`src/rtl/logic_op_arbiter.sv`:
```
// Two-requester front end for one shared bitwise logic unit.
// Each operation goes IDLE (grant) -> EXEC (compute) -> RESP (hold until consumed).
module logic_op_arbiter #(
  parameter int WIDTH = 8
) (
  input  logic             clk,
  input  logic             rst_n,
  input  logic             req0_valid,
  input  logic             req1_valid,
  output logic             req0_ready,
  output logic             req1_ready,
  input  logic [2:0]       req0_op,
  input  logic [2:0]       req1_op,
  input  logic [WIDTH-1:0] req0_a,
  input  logic [WIDTH-1:0] req0_b,
  input  logic [WIDTH-1:0] req1_a,
  input  logic [WIDTH-1:0] req1_b,
  output logic             resp_valid,
  input  logic             resp_ready,
  output logic [WIDTH-1:0] resp_data,
  output logic             resp_src,
  output logic             resp_err,
  output logic [15:0]      ops_done,
  output logic [1:0]       fsm_state
);

  // Handshakes: a transfer happens on a rising edge where valid && ready are both
  // high; ready never depends on anything but state, valids and last_grant.
  typedef enum logic [1:0] {
    IDLE = 2'd0,
    EXEC = 2'd1,
    RESP = 2'd2
  } state_t;

  state_t           state;
  state_t           state_next;
  logic             last_grant;
  logic             grant0;
  logic             grant1;
  logic [2:0]       cap_op;
  logic [WIDTH-1:0] cap_a;
  logic [WIDTH-1:0] cap_b;
  logic             cap_src;
  logic [WIDTH-1:0] alu_data;
  logic             alu_err;

  assign fsm_state = state;

  // Round-robin: on a tie the requester that did not win last time goes first.
  always_comb begin
    grant0 = 1'b0;
    grant1 = 1'b0;
    if (req0_valid && req1_valid) begin
      if (last_grant) grant0 = 1'b1;
      else            grant1 = 1'b1;
    end else if (req0_valid) begin
      grant0 = 1'b1;
    end else if (req1_valid) begin
      grant1 = 1'b1;
    end
  end

  always_comb begin
    alu_err  = 1'b0;
    alu_data = '0;
    case (cap_op)
      3'd0: alu_data = cap_a & cap_b;
      3'd1: alu_data = cap_a | cap_b;
      3'd2: alu_data = ~cap_a;
      3'd3: alu_data = ~(cap_a & cap_b);
      3'd4: alu_data = ~(cap_a | cap_b);
      3'd5: alu_data = cap_a ^ cap_b;
      3'd6: alu_data = ~(cap_a ^ cap_b);
      default: alu_err = 1'b1;
    endcase
  end

  // State register
  always_ff @(posedge clk or negedge rst_n) begin
    if (!rst_n) state <= IDLE;
    else        state <= state_next;
  end

  // Next-state logic
  always_comb begin
    state_next = state;
    case (state)
      IDLE:    if (req0_ready || req1_ready) state_next = EXEC;
      EXEC:    state_next = RESP;
      RESP:    if (resp_ready) state_next = IDLE;
      default: state_next = IDLE;
    endcase
  end

  // Output logic; rst_n gating keeps readys low while reset is held.
  always_comb begin
    req0_ready = 1'b0;
    req1_ready = 1'b0;
    resp_valid = 1'b0;
    case (state)
      IDLE: begin
        req0_ready = grant0 && rst_n;
        req1_ready = grant1 && rst_n;
      end
      RESP:    resp_valid = 1'b1;
      default: ;
    endcase
  end

  // Operands are captured at accept so later requester changes cannot leak in.
  always_ff @(posedge clk or negedge rst_n) begin
    if (!rst_n) begin
      last_grant <= 1'b1;
      cap_op     <= '0;
      cap_a      <= '0;
      cap_b      <= '0;
      cap_src    <= 1'b0;
      resp_data  <= '0;
      resp_src   <= 1'b0;
      resp_err   <= 1'b0;
      ops_done   <= '0;
    end else begin
      if (req0_ready) begin
        cap_op     <= req0_op;
        cap_a      <= req0_a;
        cap_b      <= req0_b;
        cap_src    <= 1'b0;
        last_grant <= 1'b0;
      end else if (req1_ready) begin
        cap_op     <= req1_op;
        cap_a      <= req1_a;
        cap_b      <= req1_b;
        cap_src    <= 1'b1;
        last_grant <= 1'b1;
      end
      if (state == EXEC) begin
        resp_data <= alu_data;
        resp_src  <= cap_src;
        resp_err  <= alu_err;
      end
      if (resp_valid && resp_ready) ops_done <= ops_done + 16'd1;
    end
  end

endmodule

```
`config.mk`:
```
export PLATFORM = ihp-sg13g2
export DESIGN_NAME = logic_op_arbiter
export DESIGN_NICKNAME = d
export VERILOG_FILES = /design/src/rtl/logic_op_arbiter.sv
export SDC_FILE = /design/constraint.sdc
export NUM_CORES = 1
export LEC_CHECK = 0
export ABC_AREA = 1
export BUFFER_PORTS_ARGS = -buffer_cell sg13g2_buf_4
export CORE_UTILIZATION = 58
export DETAILED_ROUTE_END_ITERATION = 8
export MAX_ROUTING_LAYER = Metal4
export PLACE_DENSITY = 0.93
export SETUP_SLACK_MARGIN = 0.3
export SLEW_MARGIN = 25
export SYNTH_ARGS = -nofsm -noshare
export SYNTH_HDL_FRONTEND = slang
export SYNTH_SLANG_ARGS = --single-unit
```
`constraint.sdc`:
```
create_clock -name clk -period 2.3 [get_ports clk]
set_input_delay 0.46 -clock clk [delete_from_list [all_inputs] [get_ports clk]]
set_output_delay 0.46 -clock clk [all_outputs]
set_load 0.02 [all_outputs]
```
==> impl_metrics.yaml <==
floorplanning:
  die_w_um: 127.2
  core_area_mm2: 0.008317
  start_util_pct: 59.25
  num_tap_cells: 0
  die_area_mm2: 0.01617
  die_y_um: 127.2
  io_pins: 74
  floorplan.rows: 24
sta:
  worstMarginPinSlew_ps: 524.2
  fin_ws_ps: 807.9
  slew_viol_final: 0
  max_slew_margin_pct: 79.09
  period_share_pct: 64.88
  tns_ps: 0
  rsz0062_at_grt: "no"
  fin_skew_ps: 4.341
  drv_fanout: 0
  setup_violations: 0
  clock.fmax_mhz: 670.2
  final_hold_viol_count: 0
  min_period_ps: 1492
worst_setup_path:
  crit_family: "simple AND/OR/NAND/NOR gates"
  arrival_ps: 1030
  crit_slowest_cell: "nand2_1"
  worstPathCellList: "buf_4 -> and3_1 -> nand2_1 -> inv_1 -> buf_4"
  max_stage_delay_ps: 160
  critPathLaunchType: "primary input"
  end_kind: "output port"
  cp_num_buf_inv: 3
  required_ps: 1840
  critical_path_class: "primary input to output port"
  cp_common_cell: "buf_4"
  path_max_fanout: 7
yosys:
  ys_seq_area_share_pct: 48.71
  synth_nets: 392
  yosys_warnings: 1
  syn_area_mm2: 0.004928
  syn-instance-count: 349
  synth_cell_types: 25
  ys_ff_latch: 49
  syn_avg_cell_area_um2: 14.12
grt:
  grt_max_degree: 9
  grt_pass1_wl_um: 15130
  gr-usage-all-layers_pct: 11.72
  grt-ovfl-total: 0
  antenna_found_initial: 0
  first_global_vias: 2564
clock_network:
  cts_setup_buffers: 0
  ctsHoldBuffers: 0
  clk_latency_ps: 230
  cts_tree: "done"
  cts_root_buffer: "buf_4"
  cts_buffer_depth: 2
  cts_resized: 0
  cts_made_buffers: 9
  h-tree-depth: 3
  path_clk_slew_ps: 50
  clkSinkCount: 49
route:
  vias: 2487
  detail-route-antenna-nets: 0
  drt-initial-drc-count: 163
  drc: 0
  drt_first_pass_iters: 4
  wl_per_cell_um: 20.62
  via_per_inst: 5.564
  wl_um: 9216
placed_design:
  pre_cts_ws_ps: 617.5
  port_buffers: 73
  place_hpwl_um: 7590
  place.gp.congestion: 0.6814
cells_and_area:
  areaGrowthSynthToFinish_pct: 26.25
  nNetsFinal: 485
  final_util_pct: 74.80
  antennaDiodeCount: 0
  drive_gt1_share_pct: 19.91
run:
  drv_cap: 0
run_status:
  outcome: "finished, final reports clean"
hold_path:
  hp-class: "flop to flop"
pwr:
  p_leak_uw: 0.1767
  ir_worst_vdd_uv: 6458
  p_per_area_mw_per_mm2: 503.9
-- worst paths after layout --
path | from | end | slack [ps] | cells after the start
max | rst_n | req0_ready | 810 | 5
min | ops_done[2]$_DFFE_PN0P_ | ops_done[2]$_DFFE_PN0P_ | 290 | 1
max reg2reg | fsm_state[0]$_DFFE_PN0P_ | ops_done[15]$_DFFE_PN0P_ | 900 | 9
min reg2reg | ops_done[2]$_DFFE_PN0P_ | ops_done[2]$_DFFE_PN0P_ | 290 | 1
max in group asynchronous | rst_n | cap_src$_DFFE_PN0P_ | 870 | 5
min in group asynchronous | rst_n | ops_done[11]$_DFFE_PN0P_ | 660 | 2
-- routing by layer --
layer	vias up	wire length (um)	share of wire [%]	GRT usage (%)
Metal1	1365	-	-	-
Metal2	1053	4595	50	20.81
Metal3	69	4177	45	13.23
Metal4	0	443	4.8	0.6235
Metal5	-	0	0	-
-- where the power goes --
group | switching (uW) | internal, uW
Clock | 180 | 153
Sequential | 135 | 1580
Combinational | 629 | 461
Total | 943 | 2190
-- placed cells by master, fill, tap and decap left out, types with 2 or more instances in the layout --
cell type / netlist / final
a21o_1: 5 / 5
a21oi_1: 16 / 16
a22oi_1: 2 / 2
and2_1: 3 / 3
buf_1: 10 / 19
buf_4: 0 / 82
dfrbpq_1: 49 / 49
inv_1: 44 / 51
nand2_1: 41 / 41
nand2b_1: 39 / 39
nand3_1: 34 / 34
nand4_1: 4 / 4
nor2_1: 28 / 28
nor2_2: 3 / 3
nor2b_1: 5 / 5
nor3_1: 14 / 14
nor4_1: 4 / 4
o21ai_1: 33 / 33
xnor2_1: 6 / 6
xor2_1: 3 / 3
-- state kept, by name (all words and copies together), names as in the netlist --
signal,count
resp_err,1
last_grant,1
cap_src,1
cap_op,3
resp_data,8
resp_src,1
ops_done,16
cap_a,8
cap_b,8
fsm_state,2
-- through the flow --
stage | total power (uW) | hold WS, ps | std cells | area [um2]
CTS | 3151 | 297.9 | 447 | 6222
floorplan | 2409 | 270.1 | 349 | 4928
finish | 3135 | 293.9 | 447 | 6222
detailed placement | 2818 | 283.6 | 431 | 6053
global placement | 2764 | 271.5 | 431 | 6053
global route | 3347 | 305.4 | 447 | 6222
-- cell type report --
class	instances	area, um2
clock buffer	9	130.6
inverter	46	257.6
timing repair buffer	92	1198
fill	375	2096
clock inverter	7	38.10
multi-input combinational	244	2197
sequential	49	2400
-- cells in the mapped netlist (all sizes together) --
library cell	number	area, um2
dfrbpq	49	2400
inv	46	257.6
nand2	42	308.4
nand2b	39	353.8
nand3	34	308.4
o21ai	33	299.4
nor2	31	235.9
a21oi	16	145.2
nor3	15	143.3
buf	10	72.58
xnor2	6	87.09
a21o	5	63.50
nor2b	5	45.36
nand4	4	43.55
nor4	4	43.55
and2	3	27.22
xor2	3	43.55
a22oi	2	21.70
a221oi	1	14.52
and3	1	12.70
-- kinds of logic (layout without fill, tap and decap cells) --
| family | Yosys count | in the layout | synth area share [%] |
|---|---|---|---|
| and+or+nand+nor | 178 | 178 | 30.89 |
| AOI/OAI and AO/OA | 57 | 57 | 11.04 |
| buffers and inverters | 56 | 154 | 6.701 |
| DFF | 49 | 49 | 48.71 |
| xor gates and xnor gates | 9 | 9 | 2.651 |
(Power assumes the default switching activity.)
